[config.mk]
export PLATFORM = asap7
export DESIGN_NAME = dcim_shift_acc_flat
export DESIGN_NICKNAME = d
export VERILOG_FILES = /design/src/rtl/dcim_shift_acc_if.sv /design/src/rtl/dcim_shift_acc.sv /design/src/flat_wrapper.sv
export SDC_FILE = /design/constraint.sdc
export NUM_CORES = 1
export LEC_CHECK = 0
export BUFFER_PORTS_ARGS = -buffer_cell BUFx2_ASAP7_75t_R
export CAP_MARGIN = 5
export CORE_ASPECT_RATIO = 0.75
export CORE_MARGIN = 0.5
export CORE_UTILIZATION = 55
export CORNER = BC
export DETAILED_ROUTE_END_ITERATION = 7
export GPL_ROUTABILITY_DRIVEN = 0
export PLACE_DENSITY = 0.82
export SYNTH_ARGS = -nofsm -noshare
export SYNTH_HDL_FRONTEND = slang
export SYNTH_SLANG_ARGS = --single-unit
[constraint.sdc]
# times in ps, capacitances in fF
create_clock -name clk -period 490 [get_ports clk]
set_clock_uncertainty 5 [all_clocks]
set_input_delay 24.5 -clock clk [delete_from_list [all_inputs] [get_ports clk]]
set_output_delay 24.5 -clock clk [all_outputs]
set_load 2 [all_outputs]
[src/rtl/dcim_shift_acc_if.sv]
// Stream bundle for the shift-accumulator: psum input beats and the result port.
// The DUT takes the slave side; whoever feeds psums and drains results takes master.
interface dcim_shift_acc_if #(
  parameter int PSUM_W = 24,
  parameter int ACC_W  = 32
);
  logic              psum_valid;
  logic              psum_ready;
  logic [PSUM_W-1:0] psum;
  logic              out_valid;
  logic              out_ready;
  logic [ACC_W-1:0]  out_data;

  modport master (
    output psum_valid, psum, out_ready,
    input  psum_ready, out_valid, out_data
  );

  modport slave (
    input  psum_valid, psum, out_ready,
    output psum_ready, out_valid, out_data
  );
endinterface

[src/rtl/dcim_shift_acc.sv]
// Bit-serial shift-accumulator: folds IN_BITS signed psums (MSB plane first) into
// one MAC result, with optional negative weighting of the MSB plane.
module dcim_shift_acc #(
  parameter int PSUM_W  = 24,
  parameter int IN_BITS = 8,
  parameter int ACC_W   = 32
) (
  input  logic             clk,
  input  logic             rst_n,
  input  logic             clr,
  input  logic             signed_mode,
  output logic             busy,
  dcim_shift_acc_if.slave  bus
);
  localparam int              KW     = (IN_BITS > 2) ? $clog2(IN_BITS) : 1;
  localparam logic [KW-1:0]   K_ZERO = KW'(0);
  localparam logic [KW-1:0]   K_ONE  = KW'(1);
  localparam logic [KW-1:0]   K_LAST = KW'(IN_BITS - 1);

  logic [KW-1:0]    r_k;
  logic [ACC_W-1:0] r_acc;
  logic             r_out_valid;
  logic [ACC_W-1:0] r_out_data;

  logic [ACC_W-1:0] w_sext;
  logic [ACC_W-1:0] w_term;
  logic [ACC_W-1:0] w_next;
  logic             w_first;
  logic             w_last;
  logic             w_ready;
  logic             w_fire;

  // Beat datapath: beat 0 loads the (possibly negated) term, later beats shift-and-add.
  // signed_mode only matters on beat 0, so no held copy of it is needed for later beats.
  always_comb begin
    w_sext  = {{(ACC_W-PSUM_W){bus.psum[PSUM_W-1]}}, bus.psum};
    w_first = (r_k == K_ZERO);
    w_last  = (r_k == K_LAST);
    if (w_first && signed_mode) begin
      w_term = -w_sext;
    end else begin
      w_term = w_sext;
    end
    if (w_first) begin
      w_next = w_term;
    end else begin
      w_next = (r_acc << 1) + w_term;
    end
    // Only the final beat can be blocked, and only by a result still waiting to leave.
    w_ready = ~clr & ~(w_last & r_out_valid & ~bus.out_ready);
    w_fire  = bus.psum_valid & w_ready;
  end

  // Beat counter and running accumulator; clr abandons the word in flight.
  always_ff @(posedge clk) begin
    if (!rst_n) begin
      r_k   <= K_ZERO;
      r_acc <= '0;
    end else if (clr) begin
      r_k   <= K_ZERO;
      r_acc <= r_acc;
    end else if (w_fire) begin
      r_acc <= w_next;
      r_k   <= w_last ? K_ZERO : (r_k + K_ONE);
    end else begin
      r_k   <= r_k;
      r_acc <= r_acc;
    end
  end

  // Output register: loaded by the last beat, released by the consumer, untouched by clr.
  always_ff @(posedge clk) begin
    if (!rst_n) begin
      r_out_valid <= 1'b0;
      r_out_data  <= '0;
    end else if (w_fire && w_last) begin
      r_out_valid <= 1'b1;
      r_out_data  <= w_next;
    end else if (r_out_valid && bus.out_ready) begin
      r_out_valid <= 1'b0;
      r_out_data  <= r_out_data;
    end else begin
      r_out_valid <= r_out_valid;
      r_out_data  <= r_out_data;
    end
  end

  assign bus.psum_ready = w_ready;
  assign bus.out_valid  = r_out_valid;
  assign bus.out_data   = r_out_data;
  assign busy           = (r_k != K_ZERO);
endmodule

[src/flat_wrapper.sv]
// flat-port wrapper written by rule: the top's interface ports become plain ports
module dcim_shift_acc_flat 
#(
  parameter int PSUM_W  = 24,
  parameter int IN_BITS = 8,
  parameter int ACC_W   = 32
)
  (clk, rst_n, clr, signed_mode, busy, bus_psum_valid, bus_psum, bus_out_ready, bus_psum_ready, bus_out_valid, bus_out_data);
  dcim_shift_acc_if #(.PSUM_W(PSUM_W), .ACC_W(ACC_W)) bus_i ();
  input  logic clk;
  input  logic rst_n;
  input  logic clr;
  input  logic signed_mode;
  output logic busy;
  input wire logic [$bits(bus_i.psum_valid)-1:0] bus_psum_valid;
  input wire logic [$bits(bus_i.psum)-1:0] bus_psum;
  input wire logic [$bits(bus_i.out_ready)-1:0] bus_out_ready;
  output wire logic [$bits(bus_i.psum_ready)-1:0] bus_psum_ready;
  output wire logic [$bits(bus_i.out_valid)-1:0] bus_out_valid;
  output wire logic [$bits(bus_i.out_data)-1:0] bus_out_data;
  assign bus_i.psum_valid = bus_psum_valid;
  assign bus_i.psum = bus_psum;
  assign bus_i.out_ready = bus_out_ready;
  assign bus_psum_ready = bus_i.psum_ready;
  assign bus_out_valid = bus_i.out_valid;
  assign bus_out_data = bus_i.out_data;
  dcim_shift_acc #(.PSUM_W(PSUM_W), .IN_BITS(IN_BITS), .ACC_W(ACC_W)) u_core (.clk(clk), .rst_n(rst_n), .clr(clr), .signed_mode(signed_mode), .busy(busy), .bus(bus_i));
endmodule
==> results of run 1 <==
-- what timing repair did --
item,CTS,global route
endpoints found under the hold margin,5,0
hold buffers,3,0
resized for setup,0,0
-- worst max-delay path by stage --
stage / to / startpoint / slack [ps] / cells after the start
2_1_floorplan: u_core.r_acc[15] / u_core.r_k[0] / 68 / 16
3_3_place_gp: u_core.r_acc[25] / u_core.r_k[0] / 70 / 12
3_5_place_dp: u_core.r_acc[25] / u_core.r_k[0] / 65 / 12
4_1_cts: u_core.r_acc[25] / u_core.r_k[0] / 64 / 12
5_1_grt: u_core.r_acc[25] / u_core.r_k[0] / 46 / 12
6_report: u_core.r_acc[25] / u_core.r_k[0] / 55 / 12
-- registers in the layout, indices dropped and copies added (netlist names) --
| signal | count |
|---|---|
| u_core.bus.out_valid | 1 |
| u_core.r_k | 3 |
| u_core.bus.out_data | 32 |
| u_core.r_acc | 31 |
-- cell families (layout without fill, tap and decap cells) --
| kind of cell | after synthesis | count (layout) | share of synthesized area |
|---|---|---|---|
| AND/OR/NAND/NOR | 380 | 380 | 0.329 |
| XOR/XNOR | 69 | 69 | 0.102 |
| buffers and inverters | 166 | 183 | 0.0877 |
| flip-flops | 67 | 67 | 0.179 |
| adder cells (fa/ha/maj) | 11 | 11 | 0.0139 |
| AO/OA/AOI/OAI | 247 | 247 | 0.289 |
-- power breakdown --
part	switching (µW)	total, µW	internal (µW)
Combinational	150	289	138
Sequential	15.5	230	215
Clock	76.7	180	103
Total	243	699	456
-- routing by layer --
| layer | global-route usage | vias up | part of all wire |
|---|---|---|---|
| M1 | - | 3379 | - |
| M2 | 0.355 | 4819 | 0.41 |
| M7 | 0 | - | 0 |
| M6 | 0 | 0 | 0 |
| M5 | 0.0234 | 0 | 0.014 |
| M4 | 0.0421 | 47 | 0.17 |
| M3 | 0.215 | 759 | 0.41 |
-- final cells by class --
type	count	area share
Clock buffer	14	0.0173
Inverter	94	0.0361
Multi-Input combinational cell	707	0.702
Sequential cell	67	0.172
Tap cell	90	0.0230
Timing Repair Buffer	75	0.0501
-- stage by stage --
step	cells	cell area, µm²
after floorplan	940	109
after global placement	1030	112
after detailed placement	1030	112
after CTS	1047	114
after global routing	1047	114
final	1047	114
-- synth_stat cells, types with 11 or more instances --
cell,instances,share of area
AND2x2,46,0.037
AND3x1,65,0.052
AND4x1,24,0.022
AO21x1,37,0.030
AO221x1,11,0.015
AOI21x1,22,0.024
BUFx2,66,0.044
DFFHQNx1,67,0.18
INVx1,94,0.038
NAND2x1,43,0.034
NOR2x1,42,0.034
NOR3x1,13,0.019
OA211x2,45,0.048
OA21x2,41,0.038
OAI21x1,22,0.024
OR2x2,42,0.034
OR3x1,53,0.043
OR4x1,33,0.031
XNOR2x2,62,0.091
-- worst min-delay path, cell delays in order --
cell,delay (ps)
BUFx2,10
BUFx2,11
INVx1,9
AND3x1,13
==> impl_metrics.py, run 1 <==
metrics = {
    "pwr": {
        "p_per_area_mw_per_mm2": 6140,
        "peakVddDrop_uv": 2460,
        "p_leak_uw": 0.0769,
        "finalPower_uw": 699,
    },
    "min_path": {
        "hold_end": "u_core.r_k[0]",
        "hold-path-cell-count": 4,
        "hp-start": "clr",
        "hp-class": "in2reg",
    },
    "timing": {
        "maxSlewHeadroom": 0.474,
        "worst_pin_slew_ps": 168,
        "rsz0062_at_grt": "false",
        "max_freq_mhz": 2300,
        "fin_tns_setup_ps": 0,
        "hold_viol_final": 0,
        "hold-worst-slack_ps": 2.67,
        "fin_crit_sh": 0.888,
        "setup_viol": 0,
        "fin_ws_ps": 55.0,
        "period_needed_ps": 435,
        "slew_violations": 0,
    },
    "yosys": {
        "synth_area_um2": 109,
        "synth_area_per_cell_um2": 0.116,
        "seq_area_frac_synth": 0.179,
        "synth_nets": 971,
        "synth_seq_cells": 67,
        "ys.flop_type": "DFFHQNx1",
        "async_flop_share": 0,
        "ys_warn_count": 1,
        "ys_types": 42,
        "synthCells": 940,
    },
    "drt": {
        "drt-total-wl_mm": 2.49,
        "detail_route.first_pass.iterations": 4,
        "drc": 0,
        "wl_m2_mm": 1.01,
        "m4_wirelength_um": 417,
        "vias_per_cell": 8.60,
        "routedWlPerCell_um": 2.38,
        "wl_m3_mm": 1.03,
        "ant_nets": 0,
        "dr_total_vias": 9004,
        "first_iter_violations": 216,
    },
    "clocking": {
        "cts_tree": "done",
        "clock_sinks": 67,
        "numCtsBuffers": 9,
        "cts_root_buffer": "BUFx4",
        "clk_latency_ps": 48,
        "clk_pin_slew_ps": 16,
        "htreeDepth": 3,
        "clock_path_buffers": 2,
        "cts_setup_buffers": 0,
    },
    "cells_and_area": {
        "nFillCells": 1042,
        "seq_area_um2": 19.5,
        "drive_gt1_frac": 0.389,
        "area_delta_synth_final_pct": 4.45,
        "layout_common_cells": "INVx1 (94), BUFx2 (69), DFFHQNx1 (67)",
        "utilization": 0.579,
        "multi_input_comb_area_um2": 80.0,
        "n_antenna_cell": 0,
        "layout.nets": 985,
        "mostFrequentLayoutCell": "INVx1",
    },
    "place": {
        "port_buffers": 64,
        "dp_slack_ps": 64.8,
        "post-dp-hpwl_mm": 1.84,
    },
    "grt": {
        "grt_pass1_wl_mm": 3.84,
        "grt_max_degree": 65,
        "grt_pass1_vias": 7592,
        "grt.overflow.total": 0,
        "grt_usage": 0.129,
    },
    "worst_setup_path": {
        "end_kind": "flip-flop",
        "crit_path_top_delay_cell": "DFFHQNx1",
        "critPathLaunchType": "flip-flop",
        "path_delay_family": "simple AND/OR/NAND/NOR gates",
        "r2r-start": "u_core.r_k[0]",
        "reg2reg_slack_ps": 55,
        "crit_arrival_ps": 467,
        "cp_max_fo": 29,
        "required_ps": 522,
        "cp_cell_sequence": "AND4x2 -> BUFx3 -> OA211x2 -> AOI211x1 -> AND3x1 -> XNOR2x2 -> OR4x1 -> OA211x2 -> OA21x2 -> OA21x2 -> OR4x1 -> NAND3x1",
        "worstSetupPathType": "reg2reg",
        "r2r.worst_path.cells": 12,
        "max_stage_delay_ps": 52,
        "reg2reg_to": "u_core.r_acc[25]",
        "critPathBufInv": 1,
    },
    "die": {
        "die_area_um2": 228,
        "row_count": 45,
        "die_w_um": 17.3,
        "die_y_um": 13.2,
        "core_area_um2": 197,
        "ios": 65,
        "initial_core_util": 0.554,
    },
    "run": {
        "maxCapViolations": 0,
    },
    "run_status": {
        "status": "complete, no violations",
    },
}
No activity file was read; power rests on OpenSTA's default activity.
==> run 2: changes to the inputs <==
Settings changed: PLACE_DENSITY 0.82 to 0.76.
==> run 2 against run 1 <==
Utilization hardly changed. Maximum frequency is 1.4% higher. Sequential power hardly changed. Largest power group unchanged. Highest routed layer unchanged.
==> impl_metrics.py, run 2 (synthesis results as in run 1) <==
metrics = {
    "run_status": {
        "status": "complete, no violations",
    },
    "clocking": {
        "cts_setup_buffers": 0,
        "clock_path_buffers": 2,
        "cts_tree": "done",
        "cts_root_buffer": "BUFx4",
        "htreeDepth": 3,
        "numCtsBuffers": 9,
        "clock_sinks": 67,
        "clk_latency_ps": 48,
        "clk_pin_slew_ps": 18,
    },
    "pwr": {
        "peakVddDrop_uv": 2430,
        "p_leak_uw": 0.0767,
        "p_per_area_mw_per_mm2": 6140,
    },
    "timing": {
        "period_needed_ps": 429,
        "worst_pin_slew_ps": 181,
        "hold_viol_final": 0,
        "fin_ws_ps": 60.9,
        "fin_crit_sh": 0.876,
        "fin_tns_setup_ps": 0,
        "max_freq_mhz": 2330,
        "setup_viol": 0,
        "rsz0062_at_grt": "false",
        "maxSlewHeadroom": 0.436,
        "slew_violations": 0,
    },
    "grt": {
        "grtUsagem2": 0.380,
        "grt_use_m3": 0.213,
        "grt.overflow.total": 0,
        "grt_usage": 0.132,
        "top_usage_layer": "M2",
        "grt_pass1_vias": 7543,
        "grt_pass1_wl_mm": 3.90,
        "grt_max_degree": 65,
        "grtUsagem4": 0.0366,
    },
    "place": {
        "dp_slack_ps": 65.2,
        "port_buffers": 64,
        "post-dp-hpwl_mm": 1.85,
    },
    "die": {
        "die_y_um": 13.2,
        "core_area_um2": 197,
        "row_count": 45,
        "die_w_um": 17.3,
        "initial_core_util": 0.554,
        "die_area_um2": 228,
        "ios": 65,
    },
    "worst_setup_path": {
        "r2r.worst_path.cells": 12,
        "reg2reg_slack_ps": 61,
        "r2r-start": "u_core.r_k[2]",
        "crit_path_top_delay_cell": "DFFHQNx1",
        "reg2reg_to": "u_core.bus.out_data[22]",
        "end_kind": "flip-flop",
        "path_delay_family": "simple AND/OR/NAND/NOR gates",
        "critPathBufInv": 1,
        "cp_cell_sequence": "AND4x2 -> BUFx6f -> AND2x2 -> AOI221x1 -> XNOR2x2 -> OR4x1 -> OR2x2 -> OA221x2 -> OA21x2 -> XNOR2x1 -> OR3x1 -> AO33x2",
        "critPathLaunchType": "flip-flop",
        "cp_max_fo": 26,
        "crit_arrival_ps": 470,
        "crit_end": "u_core.bus.out_data[22]",
        "startpoint": "u_core.r_k[2]",
        "required_ps": 531,
        "max_stage_delay_ps": 64,
        "worstSetupPathType": "reg2reg",
        "worst-path-stages": 12,
    },
    "drt": {
        "drc": 0,
        "vias_per_cell": 8.49,
        "first_iter_violations": 228,
        "ant_nets": 0,
        "dr_total_vias": 8896,
        "detail_route.first_pass.iterations": 4,
        "routedWlPerCell_um": 2.40,
        "drt-total-wl_mm": 2.51,
    },
    "cells_and_area": {
        "n_antenna_cell": 0,
        "mostFrequentLayoutCell": "INVx1",
        "layout.nets": 984,
        "largest_register_ffs": 32,
        "area_delta_synth_final_pct": 4.44,
        "layout_common_cells": "INVx1 (94), BUFx2 (68), DFFHQNx1 (67)",
        "drive_gt1_frac": 0.389,
    },
    "run": {
        "maxCapViolations": 0,
    },
    "min_path": {
        "hp-class": "in2reg",
    },
}
==> run 2: changes by cell type in the layout (fill, tap and decap cells not counted) <==
| cell | previous run | this run |
|---|---|---|
| BUFx4f | 0 | 2 |
| INVx3 | 0 | 2 |
| BUFx3 | 6 | 5 |
| BUFx2 | 69 | 68 |
| BUFx12 | 2 | 1 |
==> run 2: metal layers <==
metal	routed length, µm	vias up
M3	1020	686
M2	1070	4795
M6	0	0
M7	0	-
M4	381	36
M5	29	0
M1	-	3379
==> run 2: final cells by class <==
cell class | instances | area [µm²]
Tap cell | 90 | 2.62
Clock inverter | 2 | 0.146
Inverter | 94 | 4.11
Clock buffer | 14 | 1.90
Fill cell | 1090 | 82.9
Multi-Input combinational cell | 707 | 80.0
Sequential cell | 67 | 19.5
Timing Repair Buffer | 74 | 5.61
==> run 2: worst min path at each step <==
| stage | from | to | slack [ps] | cells past startpoint |
|---|---|---|---|---|
| 3_3_place_gp | u_core.bus.out_data[31] | u_core.bus.out_data[31] | 30 | 1 |
| 5_1_grt | clr | u_core.r_k[0] | 1 | 4 |
| 4_1_cts | clr | u_core.r_k[0] | 1 | 4 |
| 3_5_place_dp | u_core.bus.out_data[24] | u_core.bus.out_data[24] | 31 | 1 |
| 6_report | clr | u_core.r_k[0] | 2 | 4 |
| 2_1_floorplan | clr | u_core.r_k[0] | 28 | 2 |
==> run 2: metrics by stage <==
stage,hold WS [ps],power [µW],instances,cell area [µm²],utilization
final,1.96,700,1048,114,0.579
after global routing,1.11,717,1048,114,0.579
after CTS,1.23,697,1048,114,0.579
after detailed placement,30.6,521,1029,112,0.567
after global placement,30.1,521,1029,112,0.567
after floorplan,28.2,495,940,109,-
==> run 2: worst min-delay path, stage by stage <==
cell,delay [ps]
BUFx2,10
BUFx2,11
INVx1,9
AND3x1,13
==> run 2: timing repair <==
item,in CTS,in global routing
endpoints found under the hold margin,5,0
resized for setup,0,0
hold buffers,3,0
==> run 2: where the power goes <==
group          switching [µW]  leakage [µW]  internal [µW]
Clock                    82.2       0.00169           98.9
Sequential               15.5        0.0110            215
Combinational             150        0.0640            138
==> run 3: changes to the inputs <==
Settings changed: CORE_UTILIZATION 55 to 25, PLACE_DENSITY 0.76 to not set.
==> run 3 against run 2 <==
Maximum frequency is 0.42% lower. Register-to-register slack worse by 2 ps. Combinational power is essentially flat. Sequential share of layout area decreased by 0.31 points. Non-clock buffer count is 2 higher. Die area up 110%. Setup slack got worse by 1.8 ps. Routed wire length increased by 17%.
==> impl_metrics.py, run 3 (synthesis results as in run 1) <==
metrics = {
    "run_status": {
        "status": "complete, no violations",
    },
    "timing": {
        "fin_tns_setup_ps": 0,
        "rsz0062_at_grt": "false",
        "max_freq_mhz": 2320,
        "slew_violations": 0,
        "hold_viol_final": 0,
        "fin_crit_sh": 0.879,
        "hold-worst-slack_ps": 5.69,
        "setup_viol": 0,
        "worst_pin_slew_ps": 151,
        "maxSlewHeadroom": 0.527,
        "period_needed_ps": 431,
    },
    "die": {
        "row_count": 66,
        "die_area_um2": 479,
        "die_y_um": 19.1,
        "ios": 65,
        "initial_core_util": 0.255,
        "core_area_um2": 428,
        "die_w_um": 25.1,
    },
    "cells_and_area": {
        "n_antenna_cell": 0,
        "seq_area_um2": 19.5,
        "stdcell_count": 1092,
        "area_delta_synth_final_pct": 6.35,
        "multi_input_comb_area_um2": 80.0,
        "mostFrequentLayoutCell": "INVx1",
        "drive_gt1_frac": 0.391,
        "largest_register_ffs": 32,
        "layout.nets": 986,
        "layout_common_cells": "INVx1 (94), BUFx2 (67), DFFHQNx1 (67)",
        "nFillCells": 1880,
    },
    "worst_setup_path": {
        "r2r-start": "u_core.r_k[0]",
        "required_ps": 517,
        "critPathBufInv": 1,
        "reg2reg_to": "u_core.r_acc[25]",
        "crit_path_top_delay_cell": "DFFHQNx1",
        "r2r.worst_path.cells": 12,
        "reg2reg_slack_ps": 59,
        "path_delay_family": "simple AND/OR/NAND/NOR gates",
        "crit_arrival_ps": 458,
        "cp_max_fo": 29,
        "max_stage_delay_ps": 52,
        "cp_cell_sequence": "AND4x2 -> BUFx3 -> OA211x2 -> AOI211x1 -> AND3x1 -> XNOR2x2 -> OR4x1 -> OA211x2 -> OA21x2 -> OA21x2 -> OR4x1 -> NAND3x1",
        "worstSetupPathType": "reg2reg",
        "critPathLaunchType": "flip-flop",
        "end_kind": "flip-flop",
    },
    "grt": {
        "grt_pass1_vias": 7572,
        "grt.overflow.total": 0,
        "top_usage_layer": "M2",
        "grtUsagem2": 0.208,
        "grtUsagem4": 0.0257,
        "grt_use_m3": 0.110,
        "grt_max_degree": 64,
        "grt_usage": 0.0721,
        "grt_pass1_wl_mm": 4.35,
    },
    "drt": {
        "routedWlPerCell_um": 2.68,
        "detail_route.first_pass.iterations": 4,
        "drt-total-wl_mm": 2.93,
        "vias_per_cell": 8.27,
        "dr_total_vias": 9029,
        "drc": 0,
        "ant_nets": 0,
        "first_iter_violations": 192,
    },
    "pwr": {
        "p_leak_uw": 0.0776,
        "finalPower_uw": 753,
        "peakVddDrop_uv": 2240,
        "p_per_area_mw_per_mm2": 6490,
    },
    "clocking": {
        "clk_pin_slew_ps": 13,
        "clock_sinks": 67,
        "htreeDepth": 3,
        "cts_root_buffer": "BUFx8",
        "cts_tree": "done",
        "numCtsBuffers": 9,
        "clk_latency_ps": 43,
        "clock_path_buffers": 2,
    },
    "place": {
        "dp_cells": 1074,
        "port_buffers": 64,
        "post-dp-hpwl_mm": 2.19,
    },
    "min_path": {
        "hold_end": "u_core.bus.out_data[0]",
        "hold-path-cell-count": 2,
        "hp-start": "bus_psum[0]",
        "hp-class": "in2reg",
    },
    "run": {
        "maxCapViolations": 0,
    },
}
==> run 3: cell types whose count changed in the layout (fill, tap and decap cells not counted) <==
cell / previous run / this run
BUFx6f: 2 / 1
BUFx2: 68 / 67
BUFx4f: 2 / 3
BUFx3: 5 / 9
INVx3: 2 / 0
BUFx8: 0 / 9
INVx5: 0 / 1
BUFx4: 9 / 0
==> run 3: repair_timing <==
| action | CTS | global route |
|---|---|---|
| hold buffers | 2 | 0 |
| setup buffers | 0 | 0 |
| endpoints found under the hold margin | 4 | 0 |
| resized for setup | 0 | 0 |
==> run 3: final cells by class <==
class                      instances  share of cell area
inverter                          94              0.0355
tap                              132              0.0332
sequential                        67               0.168
clock buffer                      15              0.0230
clock inverter                     1            0.000880
multi-input combinational        707               0.689
timing repair buffer              76              0.0495
==> run 3: worst max path at each step <==
stage                  start                       to  depth (start not counted)
3_5_place_dp    bus_psum[10]  u_core.bus.out_data[22]                         12
2_1_floorplan  u_core.r_k[0]         u_core.r_acc[15]                         16
4_1_cts        u_core.r_k[0]         u_core.r_acc[25]                         12
5_1_grt        u_core.r_k[0]         u_core.r_acc[25]                         12
3_3_place_gp    bus_psum[10]  u_core.bus.out_data[22]                         12
6_report       u_core.r_k[0]         u_core.r_acc[25]                         12
==> run 3: worst register-to-register path, stage delays in order (launching register included) <==
cell	delay [ps]
DFFHQNx1	52
AND4x2	38
BUFx3	52
OA211x2	43
AOI211x1	17
AND3x1	36
XNOR2x2	40
OR4x1	30
OA211x2	23
OA21x2	17
OA21x2	25
OR4x1	29
NAND3x1	14
==> run 3: routing by layer <==
metal / vias to the layer above / wire length (µm)
M7: - / 0
M6: 0 / 0
M5: 0 / 40
M4: 40 / 318
M3: 541 / 1120
M2: 5065 / 1440
M1: 3383 / -
==> run 3: stage by stage <==
| stage | util | area (µm²) | worst slack, ps |
|---|---|---|---|
| after floorplan | - | 109 | 67.7 |
| after global placement | 0.264 | 113 | 65.3 |
| after detailed placement | 0.264 | 113 | 63.9 |
| after CTS | 0.271 | 116 | 66.7 |
| after global routing | 0.271 | 116 | 48.2 |
| final | 0.271 | 116 | 59.1 |
==> run 3: power by group <==
| group | switching [µW] | leakage [µW] | internal [µW] | total [µW] |
|---|---|---|---|---|
| Clock | 88.4 | 0.00244 | 142 | 231 |
| Sequential | 15.7 | 0.0110 | 216 | 231 |
| Combinational | 153 | 0.0642 | 138 | 291 |
